$ cat src/rtl/mem_stage_if.sv
// Execute-to-memory bundle, data-memory req/gnt/rvalid bus and write-back bundle of the memory stage.
// slave is the stage's view; master is the surrounding pipeline/memory view.
interface mem_stage_if #(
    parameter int DATA_WIDTH = 32,
    parameter int ADDR_WIDTH = 32
);
    logic                  in_valid;
    logic                  in_ready;
    logic [DATA_WIDTH-1:0] opr_res;
    logic [DATA_WIDTH-1:0] opr_b;
    logic [4:0]            rd;
    logic [DATA_WIDTH-1:0] pc4;
    logic                  rf_en;
    logic                  dm_en;
    logic [1:0]            wb_sel;
    logic [2:0]            lsuop;

    logic                  dmem_req;
    logic                  dmem_we;
    logic [ADDR_WIDTH-1:0] dmem_addr;
    logic [3:0]            dmem_be;
    logic [DATA_WIDTH-1:0] dmem_wdata;
    logic                  dmem_gnt;
    logic                  dmem_rvalid;
    logic [DATA_WIDTH-1:0] dmem_rdata;

    logic                  wb_valid;
    logic [4:0]            wb_rd;
    logic                  wb_rf_en;
    logic [DATA_WIDTH-1:0] wb_data;
    logic                  misalign;

    modport slave (
        input  in_valid, opr_res, opr_b, rd, pc4, rf_en, dm_en, wb_sel, lsuop,
        output in_ready,
        output dmem_req, dmem_we, dmem_addr, dmem_be, dmem_wdata,
        input  dmem_gnt, dmem_rvalid, dmem_rdata,
        output wb_valid, wb_rd, wb_rf_en, wb_data, misalign
    );

    modport master (
        output in_valid, opr_res, opr_b, rd, pc4, rf_en, dm_en, wb_sel, lsuop,
        input  in_ready,
        input  dmem_req, dmem_we, dmem_addr, dmem_be, dmem_wdata,
        output dmem_gnt, dmem_rvalid, dmem_rdata,
        input  wb_valid, wb_rd, wb_rf_en, wb_data, misalign
    );
endinterface

$ cat src/rtl/mem_stage.sv
// Memory stage: aligns stores, extracts/extends loads, registers write-back. Latency 1 (ALU/misalign),
// 2+gnt wait (store), 3+gnt+rvalid wait (load); in_ready is low while a bus access is outstanding.
module mem_stage #(
    parameter int DATA_WIDTH = 32,
    parameter int ADDR_WIDTH = 32
) (
    input  logic       clk,
    input  logic       rst,
    mem_stage_if.slave bus
);
    typedef enum logic [1:0] {IDLE, REQ, RESP} state_t;

    localparam logic [2:0] LSU_B  = 3'b000;
    localparam logic [2:0] LSU_H  = 3'b001;
    localparam logic [2:0] LSU_W  = 3'b010;
    localparam logic [2:0] LSU_BU = 3'b100;
    localparam logic [2:0] LSU_HU = 3'b101;

    state_t                r_state;
    logic                  r_in_ready;
    logic                  r_req;
    logic                  r_we;
    logic [ADDR_WIDTH-1:0] r_addr;
    logic [3:0]            r_be;
    logic [DATA_WIDTH-1:0] r_wdata;
    logic [2:0]            r_lsuop;
    logic [1:0]            r_off;
    logic [4:0]            r_pend_rd;
    logic                  r_pend_rf_en;
    logic                  r_wb_valid;
    logic [4:0]            r_wb_rd;
    logic                  r_wb_rf_en;
    logic [DATA_WIDTH-1:0] r_wb_data;
    logic                  r_misalign;

    logic                  w_is_mem;
    logic                  w_legal;
    logic                  w_bad;
    logic [1:0]            w_off;
    logic [3:0]            w_be;
    logic [DATA_WIDTH-1:0] w_wdata;
    logic [DATA_WIDTH-1:0] w_alu_data;
    logic [7:0]            w_byte;
    logic [15:0]           w_half;
    logic [DATA_WIDTH-1:0] w_load_data;

    assign w_is_mem   = bus.dm_en || (bus.wb_sel == 2'b01);
    assign w_off      = bus.opr_res[1:0];
    assign w_alu_data = (bus.wb_sel == 2'b10) ? bus.pc4 : bus.opr_res;
    assign w_legal    = (bus.lsuop == LSU_B) || (bus.lsuop == LSU_H) || (bus.lsuop == LSU_W) ||
                        (bus.lsuop == LSU_BU) || (bus.lsuop == LSU_HU);
    assign w_bad      = !w_legal ||
                        ((bus.lsuop[1:0] == 2'b01) && w_off[0]) ||
                        ((bus.lsuop[1:0] == 2'b10) && (w_off != 2'b00));

    always_comb begin
        w_be    = 4'b1111;
        w_wdata = bus.opr_b;
        case (bus.lsuop[1:0])
            2'b00: begin
                w_be    = 4'b0001 << w_off;
                w_wdata = {4{bus.opr_b[7:0]}};
            end
            2'b01: begin
                w_be    = w_off[1] ? 4'b1100 : 4'b0011;
                w_wdata = {2{bus.opr_b[15:0]}};
            end
            default: ;
        endcase
    end

    // Lane select uses the offset captured at acceptance, since opr_res may change upstream.
    always_comb begin
        w_byte = bus.dmem_rdata[7:0];
        case (r_off)
            2'd1:    w_byte = bus.dmem_rdata[15:8];
            2'd2:    w_byte = bus.dmem_rdata[23:16];
            2'd3:    w_byte = bus.dmem_rdata[31:24];
            default: ;
        endcase
        w_half      = r_off[1] ? bus.dmem_rdata[31:16] : bus.dmem_rdata[15:0];
        w_load_data = bus.dmem_rdata;
        case (r_lsuop)
            LSU_B:   w_load_data = {{(DATA_WIDTH-8){w_byte[7]}}, w_byte};
            LSU_H:   w_load_data = {{(DATA_WIDTH-16){w_half[15]}}, w_half};
            LSU_BU:  w_load_data = {{(DATA_WIDTH-8){1'b0}}, w_byte};
            LSU_HU:  w_load_data = {{(DATA_WIDTH-16){1'b0}}, w_half};
            default: ;
        endcase
    end

    always_ff @(posedge clk) begin
        if (rst) begin
            r_state      <= IDLE;
            r_in_ready   <= 1'b0;
            r_req        <= 1'b0;
            r_we         <= 1'b0;
            r_addr       <= '0;
            r_be         <= '0;
            r_wdata      <= '0;
            r_lsuop      <= '0;
            r_off        <= '0;
            r_pend_rd    <= '0;
            r_pend_rf_en <= 1'b0;
            r_wb_valid   <= 1'b0;
            r_wb_rd      <= '0;
            r_wb_rf_en   <= 1'b0;
            r_wb_data    <= '0;
            r_misalign   <= 1'b0;
        end else begin
            r_wb_valid <= 1'b0;
            r_misalign <= 1'b0;
            case (r_state)
                IDLE: begin
                    r_in_ready <= 1'b1;
                    if (bus.in_valid && r_in_ready) begin
                        if (!w_is_mem) begin
                            r_wb_valid <= 1'b1;
                            r_wb_rd    <= bus.rd;
                            r_wb_rf_en <= bus.rf_en;
                            r_wb_data  <= w_alu_data;
                        end else if (w_bad) begin
                            r_wb_valid <= 1'b1;
                            r_misalign <= 1'b1;
                            r_wb_rd    <= bus.rd;
                            r_wb_rf_en <= 1'b0;
                            r_wb_data  <= '0;
                        end else begin
                            r_req        <= 1'b1;
                            r_we         <= bus.dm_en;
                            r_addr       <= {bus.opr_res[ADDR_WIDTH-1:2], 2'b00};
                            r_be         <= w_be;
                            r_wdata      <= w_wdata;
                            r_lsuop      <= bus.lsuop;
                            r_off        <= w_off;
                            r_pend_rd    <= bus.rd;
                            // A store only writes the register file when it also claims the MEM select.
                            r_pend_rf_en <= bus.dm_en ? (bus.rf_en && (bus.wb_sel == 2'b01)) : bus.rf_en;
                            r_in_ready   <= 1'b0;
                            r_state      <= REQ;
                        end
                    end
                end
                REQ: begin
                    if (bus.dmem_gnt) begin
                        r_req <= 1'b0;
                        if (r_we) begin
                            r_wb_valid <= 1'b1;
                            r_wb_rd    <= r_pend_rd;
                            r_wb_rf_en <= r_pend_rf_en;
                            r_wb_data  <= '0;
                            r_in_ready <= 1'b1;
                            r_state    <= IDLE;
                        end else begin
                            r_state <= RESP;
                        end
                    end
                end
                RESP: begin
                    if (bus.dmem_rvalid) begin
                        r_wb_valid <= 1'b1;
                        r_wb_rd    <= r_pend_rd;
                        r_wb_rf_en <= r_pend_rf_en;
                        r_wb_data  <= w_load_data;
                        r_in_ready <= 1'b1;
                        r_state    <= IDLE;
                    end
                end
                default: r_state <= IDLE;
            endcase
        end
    end

    assign bus.in_ready   = r_in_ready;
    assign bus.dmem_req   = r_req;
    assign bus.dmem_we    = r_we;
    assign bus.dmem_addr  = r_addr;
    assign bus.dmem_be    = r_be;
    assign bus.dmem_wdata = r_wdata;
    assign bus.wb_valid   = r_wb_valid;
    assign bus.wb_rd      = r_wb_rd;
    assign bus.wb_rf_en   = r_wb_rf_en;
    assign bus.wb_data    = r_wb_data;
    assign bus.misalign   = r_misalign;
endmodule

$ cat src/flat_wrapper.sv
// flat-port wrapper written by rule: the top's interface ports become plain ports
module mem_stage_flat 
#(
    parameter int DATA_WIDTH = 32,
    parameter int ADDR_WIDTH = 32
)
  (clk, rst, bus_in_valid, bus_opr_res, bus_opr_b, bus_rd, bus_pc4, bus_rf_en, bus_dm_en, bus_wb_sel, bus_lsuop, bus_in_ready, bus_dmem_req, bus_dmem_we, bus_dmem_addr, bus_dmem_be, bus_dmem_wdata, bus_dmem_gnt, bus_dmem_rvalid, bus_dmem_rdata, bus_wb_valid, bus_wb_rd, bus_wb_rf_en, bus_wb_data, bus_misalign);
  mem_stage_if #(.DATA_WIDTH(DATA_WIDTH), .ADDR_WIDTH(ADDR_WIDTH)) bus_i ();
  input  logic clk;
  input  logic rst;
  input wire logic [$bits(bus_i.in_valid)-1:0] bus_in_valid;
  input wire logic [$bits(bus_i.opr_res)-1:0] bus_opr_res;
  input wire logic [$bits(bus_i.opr_b)-1:0] bus_opr_b;
  input wire logic [$bits(bus_i.rd)-1:0] bus_rd;
  input wire logic [$bits(bus_i.pc4)-1:0] bus_pc4;
  input wire logic [$bits(bus_i.rf_en)-1:0] bus_rf_en;
  input wire logic [$bits(bus_i.dm_en)-1:0] bus_dm_en;
  input wire logic [$bits(bus_i.wb_sel)-1:0] bus_wb_sel;
  input wire logic [$bits(bus_i.lsuop)-1:0] bus_lsuop;
  output wire logic [$bits(bus_i.in_ready)-1:0] bus_in_ready;
  output wire logic [$bits(bus_i.dmem_req)-1:0] bus_dmem_req;
  output wire logic [$bits(bus_i.dmem_we)-1:0] bus_dmem_we;
  output wire logic [$bits(bus_i.dmem_addr)-1:0] bus_dmem_addr;
  output wire logic [$bits(bus_i.dmem_be)-1:0] bus_dmem_be;
  output wire logic [$bits(bus_i.dmem_wdata)-1:0] bus_dmem_wdata;
  input wire logic [$bits(bus_i.dmem_gnt)-1:0] bus_dmem_gnt;
  input wire logic [$bits(bus_i.dmem_rvalid)-1:0] bus_dmem_rvalid;
  input wire logic [$bits(bus_i.dmem_rdata)-1:0] bus_dmem_rdata;
  output wire logic [$bits(bus_i.wb_valid)-1:0] bus_wb_valid;
  output wire logic [$bits(bus_i.wb_rd)-1:0] bus_wb_rd;
  output wire logic [$bits(bus_i.wb_rf_en)-1:0] bus_wb_rf_en;
  output wire logic [$bits(bus_i.wb_data)-1:0] bus_wb_data;
  output wire logic [$bits(bus_i.misalign)-1:0] bus_misalign;
  assign bus_i.in_valid = bus_in_valid;
  assign bus_i.opr_res = bus_opr_res;
  assign bus_i.opr_b = bus_opr_b;
  assign bus_i.rd = bus_rd;
  assign bus_i.pc4 = bus_pc4;
  assign bus_i.rf_en = bus_rf_en;
  assign bus_i.dm_en = bus_dm_en;
  assign bus_i.wb_sel = bus_wb_sel;
  assign bus_i.lsuop = bus_lsuop;
  assign bus_in_ready = bus_i.in_ready;
  assign bus_dmem_req = bus_i.dmem_req;
  assign bus_dmem_we = bus_i.dmem_we;
  assign bus_dmem_addr = bus_i.dmem_addr;
  assign bus_dmem_be = bus_i.dmem_be;
  assign bus_dmem_wdata = bus_i.dmem_wdata;
  assign bus_i.dmem_gnt = bus_dmem_gnt;
  assign bus_i.dmem_rvalid = bus_dmem_rvalid;
  assign bus_i.dmem_rdata = bus_dmem_rdata;
  assign bus_wb_valid = bus_i.wb_valid;
  assign bus_wb_rd = bus_i.wb_rd;
  assign bus_wb_rf_en = bus_i.wb_rf_en;
  assign bus_wb_data = bus_i.wb_data;
  assign bus_misalign = bus_i.misalign;
  mem_stage #(.DATA_WIDTH(DATA_WIDTH), .ADDR_WIDTH(ADDR_WIDTH)) u_core (.clk(clk), .rst(rst), .bus(bus_i));
endmodule
$ cat config.mk
export PLATFORM = ihp-sg13g2
export DESIGN_NAME = mem_stage_flat
export DESIGN_NICKNAME = d
export VERILOG_FILES = /design/src/rtl/mem_stage_if.sv /design/src/rtl/mem_stage.sv /design/src/flat_wrapper.sv
export SDC_FILE = /design/constraint.sdc
export NUM_CORES = 1
export LEC_CHECK = 0
export BUFFER_PORTS_ARGS = -buffer_cell sg13g2_buf_4
export CORE_ASPECT_RATIO = 0.75
export CORE_MARGIN = 20
export CORE_UTILIZATION = 52
export CTS_CLUSTER_SIZE = 5
export DETAILED_ROUTE_END_ITERATION = 16
export PLACE_DENSITY = 0.81
export SLEW_MARGIN = 20
export SYNTH_ARGS = -nofsm -noshare
export SYNTH_HDL_FRONTEND = slang
export SYNTH_SLANG_ARGS = --single-unit
$ cat constraint.sdc
create_clock -name clk -period 1.45 [get_ports clk]
set_input_delay 0.145 -clock clk [delete_from_list [all_inputs] [get_ports clk]]
set_output_delay 0.145 -clock clk [all_outputs]
set_load 0.005 [all_outputs]
* Word level (Yosys, flattened, before mapping)
Cells that the tools add are included.
** Storage, ports and cells
- Input bits :: 145
- Register bits :: 122
** Cells by class
- Muxes and demuxes :: 53
- Bitwise logic cells :: 4
- Reduce and logical (&&, ||, !) cells :: 25
- Shift operators :: 1
- Eq/ne operators :: 23
** Operators with widths (number)
- two-way mux 32 bit :: 7
- case mux 32 bit (4 select lines) :: 1
- case mux 32 bit (3 select lines) :: 1
- case mux 32 bit (2 select lines) :: 1
- two-way mux 5 bit :: 6
- case mux 8 bit (3 select lines) :: 1
- two-way mux 1 bit :: 21
- two-way mux 16 bit :: 1
- case mux 5 bit (3 select lines) :: 1
- == test 3 bit, second input constant :: 4
- two-way mux 2 bit :: 6
- == test 2 bit, second input constant :: 5
- AND reduction 5 bit :: 2
- case mux 1 bit (3 select lines) :: 3
- == test 2 x 1 -> 1 bit, second input constant :: 4
- case mux 4 bit (2 select lines) :: 1
- AND reduction 4 bit :: 2
- logical OR 1 bit :: 7
- == test 3 x 1 -> 1 bit, second input constant :: 2
- logical NOT 3 bit :: 2
- inequality test 2 x 1 -> 1 bit, second input constant :: 3
- inequality test 2 bit, second input constant :: 3
- case mux 2 bit (3 select lines) :: 1
- AND reduction 6 bit :: 1
- other kinds (12) :: 20

* Depth between registers and ports, before layout
Gate-level depths: netlist (run 1).
- Depth after elaboration :: 12
- Mapped depth :: 9
- Gate-level depth less buffers :: 5

* Worst setup path before layout (run 1)
OpenSTA, ideal clock, no wires.
- Path kind :: register to register
- Start :: register u_core.r_state[1]
- End :: register u_core.r_wb_data[20] (netlist: u_core.bus.wb_data[20])
- Path slack :: 0.344 ns
- Path buffers :: 3
- Stages on the path, launching flop included :: 9
- Library setup time :: 0.133 ns
- Arrival :: 0.974 ns
- Data required time :: 1.317 ns
- Cells stage by stage :: dfrbpq_1 buf_8 or2_1 nor4_1 nor4_2 buf_8 a21oi_2 buf_8 a221oi_1
** On the way
- Word-level cells in the longest chain between the ends :: 3
- Elaborated cells on any way between the ends :: 11
- Those cells by class :: eq/ne: 7; mux: 1; reduce/logical: 3
** Ends and longest elaborated chain
- from (decl) :: line mem_stage.sv:19 : state_t r_state;
- from (signal assigned) :: line mem_stage.sv:94 : r_state <= IDLE;
- from (signal assigned) :: line mem_stage.sv:140 : r_state <= REQ;
- from (signal assigned) :: line mem_stage.sv:153 : r_state <= IDLE;
- == test 2 x 1 -> 1 bit, or another cell as far along :: line mem_stage.sv:113 : case (r_state)
- inequality test 2 x 1 -> 1 bit (no line), or another cell as far along
- AND reduction 6 bit (no line)
- to (signal assigned) :: line mem_stage.sv:121 : r_wb_data <= w_alu_data;
- to (signal assigned) :: line mem_stage.sv:164 : r_wb_data <= w_load_data;
- to (decl) :: line mem_stage.sv:33 : logic [DATA_WIDTH-1:0] r_wb_data;
Several ways; a longest one is shown, not always the timed one.
A chain may end at the register's enable or synchronous reset.

* Worst setup path after layout (run 1)
- Start :: register u_core.r_state[1]
- End :: register u_core.r_wb_data[12] (netlist: u_core.bus.wb_data[12])
Same word-level chain as after synthesis.

==> flow_summary.ini, run 1 <==
[status]
status = finished with violations
violations = max-fanout violations

[logic_synthesis]
yosysUniqueCellTypes = 34
yosysWarningCount = 1
synthesis.area_um2 = 12300
synthCells = 759
syn_area_per_cell_um2 = 16.2
yosysSeqAreaShare_pct = 48.7
ys_ff_latch = 122

[critical_path]
worstPathMaxFanout = 8
cp-end-kind = flop
cp.required_ns = 1.66
worstSetupPathType = flop to flop
cp.arrival_ns = 1.62
worstSetupStartpointType = flop
r2r_slack_ns = 0.05

[power_and_ir_drop]
power.total_mw = 10.6
p_leak_nw = 407
vdd_drop_max_mv = 9.43
p_per_area_nw_per_um2 = 551

[global_route]
grt_antenna_before_repair = 0
track_usage_pct = 13.4
grt_pass1_wl_um = 56900
grt_max_degree = 17
grt_pass1_vias = 7588
grt_overflow = 0

[clocking]
ctsLongestPathBuffers = 3
cts_tree = done
clock_sinks = 122
cts-buffers-inserted = 49
cts_max_level = 5
clock_latency_ns = 0.37
clockRootBuffer = buf_8
clkSlewWorstSetupHoldPaths_ns = 0.02

[placement]
io_buffers = 253
place_area_um2 = 16900
gp_congestion = 0.561
dpl_worst_slack_ns = 0.0769
dp_hpwl_um = 29800
placedCellCount = 1164

[timing]
finalCritPeriodShare_pct = 96.8
tightestPinTransition_ns = 0.301
rsz0062_at_grt = yes
slew_headroom_pct = 88.0
period_needed_ns = 1.40
final.setup.worst_slack_ns = 0.0459
max_clock_freq_ghz = 0.712
drv_fanout = 1
skew_ns = 0.00831
setup_viol = 0
whs_ns = 0.0256
slew_viol_final = 0
hold_viol = 0

[finish]
final_layout_size_suffix_gt1_share_pct = 26.2
design_area_um2 = 19200
instances_no_fill = 1270
antennaDiodeCount = 0
nFillCells = 840
final_common_cell = buf_4
nets = 1411
syn_to_final_growth_pct = 56.5
final_cell_mix = buf_4 (254), nand2_1 (130), dfrbpq_1 (122), tiehi (122), a21oi_1 (103)

[drt]
drtIter0Drc = 459
routed_wl_um = 38300
vias = 7421
avgRoutedWirePerCell_um = 30.1
drc_errors = 0
firstDrtPassIters = 4
ant_nets = 0
vias_per_cell = 5.84

[run]
maxCapViolCount = 0

[floorplanning]
taps = 0
fp.dieArea_um2 = 37600
die_h_um = 173
start_util_pct = 53.9
ios = 256
die_x_um = 217
coreArea_um2 = 22800
num_rows = 34

[min_path]
hp-class = input port to flop
[registers in the layout, indices dropped and copies added (netlist names), 2 cells and up]
name and flops:
u_core.bus.dmem_wdata 32, u_core.bus.wb_data 32, u_core.bus.dmem_addr 30, u_core.bus.wb_rd 5, u_core.r_pend_rd 5, u_core.bus.dmem_be 4, u_core.r_lsuop 3, u_core.r_off 2
u_core.r_state 2
[critical path, cell delays in order, from the launching register on]
cell      delay (ns)
dfrbpq_1        0.24
or2_1           0.19
nor4_1          0.22
nor4_2          0.13
buf_1           0.14
buf_2           0.15
a221oi_1        0.19
[through the flow]
| stage | setup TNS, ns | util (%) |
|---|---|---|
| final | 0 | 84.4 |
| after CTS | 0 | 84.3 |
| after global placement | 0 | 74.1 |
| after detailed placement | 0 | 74.1 |
| after floorplan | 0 | - |
| after global routing | -0.0177 | 84.4 |
[repair_timing]
item	in CTS	in global routing
hold endpoints to repair	48	0
hold buffers	48	0
endpoints found under the setup margin	0	29
resized for setup	0	5
setup buffers	0	3
[power by group]
| group | internal [mW] | switching [mW] | total, mW |
|---|---|---|---|
| Combinational | 0.617 | 0.503 | 1.12 |
| Clock | 3.28 | 1.37 | 4.64 |
| Sequential | 4.76 | 0.0666 | 4.83 |
[cell type report]
type / instances / area [um^2] / share of cell area [%]
inverter: 41 / 223 / 1.16
multi-input combinational: 523 / 5280 / 27.5
sequential: 122 / 5980 / 31.1
clock inverter: 6 / 32.7 / 0.170
clock buffer: 49 / 1500 / 7.83
tie: 124 / 900 / 4.69
timing repair buffer: 405 / 5290 / 27.6
[path summary, 6_finish.rpt]
kind	start	to	cells after the start
min reg2reg	u_core.r_pend_rd[0]	u_core.r_pend_rd[0]	2
max	u_core.r_state[1]	u_core.bus.wb_data[12]	6
max reg2reg	u_core.r_state[1]	u_core.bus.wb_data[12]	6
min	bus_opr_b[0]	u_core.bus.dmem_wdata[0]	3
[layer usage]
| metal | GRT usage (%) | vias to the layer above | wire length [um] |
|---|---|---|---|
| Metal1 | - | 3620 | - |
| Metal2 | 33.5 | 3544 | 19600 |
| Metal3 | 21.2 | 257 | 17000 |
| Metal4 | 0.255 | 0 | 1690 |
| Metal5 | 0 | - | 0 |
[cells by family (layout without fill, tap and decap cells)]
group,Yosys count,in the layout,synth area share (%)
AOI/OAI and AO/OA,188,188,16.2
xor gates and xnor gates,2,2,0.237
buffers and inverters,112,501,8.20
DFF,122,122,48.7
muxes,54,54,8.15
other,2,124,0.118
and+or+nand+nor,279,279,18.4
[synthesized netlist by cell type]
cell,count,area [um^2]
and2_1,10,90.7
a221oi_1,42,610
mux4_1,1,38.1
mux2_1,53,962
tiehi,1,7.26
nand3_1,2,18.1
nor2b_1,21,191
xnor2_1,1,14.5
buf_2,20,181
nor3_2,1,16.3
inv_1,41,223
nand4_1,1,10.9
a21oi_2,2,29.0
dfrbpq_1,122,5980
nor2_1,63,457
nor2_2,3,32.7
buf_4,14,203
nor4_2,3,65.3
nor3_1,35,318
or2_1,3,27.2
o21ai_1,15,136
buf_8,8,189
a22oi_1,26,282
a21oi_1,103,934
nand2b_1,1,9.07
and3_1,2,25.4
nand2_1,130,943
xor2_1,1,14.5
nand2b_2,1,14.5
buf_1,29,210
nor2b_2,1,12.7
nor4_1,1,10.9
tielo,1,7.26
nand3b_1,1,12.7
Note: power is estimated with default switching activity, not from simulation.
==> inputs of run 2 (changes only) <==
- CORE_UTILIZATION: 52 -> 53
- CTS_BUF_LIST: not set -> sg13g2_buf_2 sg13g2_buf_4 sg13g2_buf_8
- PLACE_DENSITY: 0.81 -> 0.83
==> run 2 against run 1 <==
The flow still finishes with violations (max-fanout violations). Non-clock buffer count fell by 42. Clock-buffer cell count is the same. Core utilization fell by 3.8 points. Register-to-register slack better by 0.03 ns. Highest routed layer is now Metal5. Critical path depth is 2 higher. Final cell count shrank 3.3%. Sequential power about the same. Sequential share of layout area grew 1.8 points. Global-route usage down 0.25 points. Die area decreased by 1.5%.
==> flow_summary.ini, run 2 (synthesized netlist as in run 1, its figures left out) <==
[floorplanning]
num_rows = 34
start_util_pct = 54.5
die_h_um = 172
ios = 256
die_x_um = 216
fp.dieArea_um2 = 37100
taps = 0
coreArea_um2 = 22500

[finish]
design_area_um2 = 18100
nets = 1369
final_common_cell = buf_4
final_core_util_pct = 80.5
syn_to_final_growth_pct = 47.7
final_layout_size_suffix_gt1_share_pct = 27.4
antennaDiodeCount = 0
final_cell_mix = buf_4 (255), nand2_1 (130), dfrbpq_1 (122), tiehi (122), a21oi_1 (103)

[timing]
setup_viol = 0
whs_ns = 0.0227
finalCritPeriodShare_pct = 94.8
final.setup.worst_slack_ns = 0.0756
period_needed_ns = 1.37
tightestPinTransition_ns = 0.311
skew_ns = 0.0111
hold_viol = 0
drv_fanout = 1
slew_headroom_pct = 87.6
max_clock_freq_ghz = 0.728
slew_viol_final = 0

[critical_path]
cp.arrival_ns = 1.51
worstSetupPathType = flop to flop
cp.required_ns = 1.59
worstPathMaxFanout = 8
worstSetupStartpointType = flop
cp-end-kind = flop

[drt]
vias = 7083
drtIter0Drc = 269
ant_nets = 0
firstDrtPassIters = 5
drc_errors = 0
vias_per_cell = 5.77
routed_wl_um = 36900
avgRoutedWirePerCell_um = 30.0

[placement]
io_buffers = 253
gp_congestion = 0.570
dp_hpwl_um = 29900
place_area_um2 = 16900
dpl_worst_slack_ns = 0.00190

[clocking]
clock_latency_ns = 0.30
cts_max_level = 5
clock_sinks = 122
clkSlewWorstSetupHoldPaths_ns = 0.02
cts_tree = done
cts-buffers-inserted = 49
ctsLongestPathBuffers = 3
clockRootBuffer = buf_8

[run]
maxCapViolCount = 0

[global_route]
grt_overflow = 0
grt_pass1_wl_um = 54100
track_usage_pct = 13.1
grt_pass1_vias = 7345
grt_max_degree = 17
grt_antenna_before_repair = 0

[power_and_ir_drop]
p_per_area_nw_per_um2 = 527
vdd_drop_max_mv = 12.8
power.total_mw = 9.56
p_leak_nw = 429

[min_path]
hp-class = input port to flop

[status]
status = finished with violations
violations = max-fanout violations
run 2: path summary, 6_finish.rpt:
kind,startpoint,to,slack (ns),cells after the start
setup / recovery,u_core.r_state[0],u_core.bus.wb_data[11],0.08,8
hold / removal,bus_rd[3],u_core.r_pend_rd[3],0.02,3
setup reg to reg,u_core.r_state[0],u_core.bus.wb_data[11],0.08,8
hold reg to reg,u_core.bus.dmem_wdata[2],u_core.bus.dmem_wdata[2],0.30,2
run 2: where the power goes:
part / internal (mW) / switching, mW
Sequential: 4.76 / 0.0680
Clock: 2.48 / 1.21
Combinational: 0.555 / 0.485
run 2: critical path: stages, from the launching register on:
cell,delay (ns)
dfrbpq_1,0.26
nand2b_2,0.16
nor2_1,0.06
nor4_2,0.14
buf_2,0.15
buf_1,0.09
buf_1,0.08
a21oi_2,0.08
a221oi_1,0.20
run 2: cell type report:
cell class,count,area (um^2)
Multi-Input combinational cell,523,5290
Tie cell,124,900
Clock buffer,49,1160
Sequential cell,122,5980
Timing Repair Buffer,363,4560
Clock inverter,6,32.7
Inverter,41,223
Fill cell,901,4380
run 2: layer usage:
layer | up-vias | share of wire, % | routed length [um] | GRT usage [%]
Metal1 | 3542 | - | - | -
Metal2 | 3310 | 51 | 18900 | 31.9
Metal3 | 227 | 45 | 16700 | 21.7
Metal4 | 4 | 3.4 | 1260 | 0.109
Metal5 | - | 0.046 | 17 | 0
run 2: what timing repair did:
action / 4_1_cts / 5_1_grt
endpoints found under the setup margin: 0 / 30
resized for setup: 0 / 7
hold endpoints to repair: 0 / 1
hold buffers: 0 / 1
setup buffers: 0 / 2
run 2: through the flow:
step,setup TNS (ns),std cells
floorplan,0,881
global placement,0,1170
detailed placement,0,1170
CTS,0,1225
global route,-0.0263,1228
finish,0,1228
==> inputs of run 3 (changes only) <==
- CELL_PAD_IN_SITES_DETAIL_PLACEMENT: not set -> 1
- CELL_PAD_IN_SITES_GLOBAL_PLACEMENT: not set -> 1
- CORE_UTILIZATION: 53 -> 41
==> run 3 against run 2 <==
The flow still finishes with violations (max-fanout violations). Clock skew hardly changed. Clock-buffer cell count stayed put. Clock power hardly changed. Worst hold slack worse by 0.0039 ns. Non-clock buffer count is 4 lower. Core utilization is 17 points lower. Critical path type unchanged. Largest power group unchanged. Highest routed layer unchanged.
==> flow_summary.ini, run 3 (synthesized netlist as in run 1, its figures left out) <==
[timing]
final.setup.worst_slack_ns = 0.0987
drv_fanout = 1
setup_viol = 0
max_clock_freq_ghz = 0.740
tightestPinTransition_ns = 0.290
finalCritPeriodShare_pct = 93.2
slew_viol_final = 0
skew_ns = 0.0113
whs_ns = 0.0188
slew_headroom_pct = 88.4
hold_viol = 0
rsz0062_at_grt = no
period_needed_ns = 1.35
finalSetupTns_ns = 0

[drt]
vias_per_cell = 5.62
routed_wl_um = 39800
wl_metal3_um = 17900
dr_wl_metal4_um = 967
ant_nets = 0
firstDrtPassIters = 5
vias = 6875
drtIter0Drc = 363
drc_errors = 0
wl_metal2_um = 20900
avgRoutedWirePerCell_um = 32.5

[clocking]
clock_latency_ns = 0.31
cts_tree = done
clockRootBuffer = buf_8
cts_max_level = 5
cts-buffers-inserted = 49
clock_sinks = 122
ctsLongestPathBuffers = 3
clkSlewWorstSetupHoldPaths_ns = 0.02

[finish]
design_area_um2 = 18200
final_layout_size_suffix_gt1_share_pct = 28.2
final_common_cell = buf_4
antennaDiodeCount = 0
final_cell_mix = buf_4 (257), nand2_1 (130), tiehi (122)
nets = 1365
syn_to_final_growth_pct = 48.6

[power_and_ir_drop]
p_per_area_nw_per_um2 = 526
p_leak_nw = 665
vdd_drop_max_mv = 13.8

[floorplanning]
fp.dieArea_um2 = 45500
num_rows = 38
taps = 0
coreArea_um2 = 28600
die_x_um = 240
die_h_um = 190
ios = 256
start_util_pct = 42.9

[global_route]
grt_max_degree = 17
grt_pass1_vias = 7531
grt_pass1_wl_um = 57800
track_usage_pct = 11.4
grt_antenna_before_repair = 0
grt_overflow = 0

[critical_path]
r2r_slack_ns = 0.1
cp-end-kind = flop
worstPathMaxFanout = 8
cp_slowest_cell = dfrbpq_1
cp.required_ns = 1.60
worstRegToRegCells = 8
crit_chain = or2_1 -> nor4_2 -> nor4_2 -> buf_2 -> buf_2 -> buf_2 -> a21oi_1 -> a221oi_1
cp.arrival_ns = 1.50
crit_top_cell = buf_2
rr_startpoint = u_core.r_state[0]
worstSetupStartpointType = flop
r2r_end = u_core.bus.wb_data[4]
max_stage_delay_ns = 0.25
worstSetupPathType = flop to flop

[placement]
place_area_um2 = 17000
dp_hpwl_um = 32700
io_buffers = 253
gp_congestion = 0.544
dpl_worst_slack_ns = 0.0259

[min_path]
hold-path-endpoint = u_core.bus.dmem_addr[17]
whs_path_depth = 3
min_from = bus_opr_res[17]
hp-class = input port to flop

[status]
status = finished with violations
violations = max-fanout violations

[run]
maxCapViolCount = 0
[run 3: changes by cell type in the layout (fill, tap and decap cells not counted), sizes merged]
| cell | delta |
|---|---|
| dlygate4sd3 | +3 |
| buf | -7 |
[run 3: critical path: cells and delay by family (launching register included)]
| kind | cells | cell delay, ns |
|---|---|---|
| and+or+nand+nor | 3 | 0.34 |
| AOI/OAI and AO/OA | 2 | 0.23 |
| DFF | 1 | 0.25 |
| buffers and inverters | 3 | 0.37 |
[run 3: worst max path at each step]
stage | start | end | slack (ns) | depth (start not counted)
floorplan | u_core.r_state[1] | u_core.bus.wb_data[20] | 0.34 | 8
detailed placement | bus_wb_sel[0] | u_core.bus.dmem_wdata[16] | 0.03 | 8
global route | u_core.r_state[0] | u_core.bus.wb_data[4] | 0.0002 | 8
global placement | bus_wb_sel[0] | u_core.bus.wb_data[4] | 0.07 | 8
CTS | u_core.r_state[0] | u_core.bus.wb_data[4] | 0.03 | 7
finish | u_core.r_state[0] | u_core.bus.wb_data[4] | 0.1 | 8
[run 3: final cells by class]
type	count	area (um^2)
clock buffer	49	1160
clock inverter	6	32.7
fill	1908	10400
inverter	41	223
multi-input combinational	523	5280
sequential	122	5980
tie	124	900
timing repair buffer	359	4670
[run 3: layer usage]
metal	track usage [%]	up-vias	share of wire [%]
Metal5	0	-	0.058
Metal4	0	2	2.4
Metal3	18.6	133	45
Metal2	28.2	3218	53
Metal1	-	3522	-
[run 3: metrics by stage]
step	util (%)	power, mW	std cells
floorplan	-	5.29	881
global placement	59.3	5.88	1164
detailed placement	59.3	5.90	1164
CTS	63.7	9.60	1223
global route	63.7	9.89	1224
finish	63.7	9.60	1224
[run 3: what timing repair did]
item	CTS	global route
hold endpoints to repair	4	0
hold buffers	4	0
resized for setup	0	3
setup buffers	0	1
endpoints found under the setup margin	0	30
[run 3: report_power, final]
| part | total [mW] | switching [mW] | internal (mW) |
|---|---|---|---|
| combinational | 1.06 | 0.497 | 0.564 |
| clock | 3.71 | 1.23 | 2.48 |
| sequential | 4.83 | 0.0629 | 4.76 |
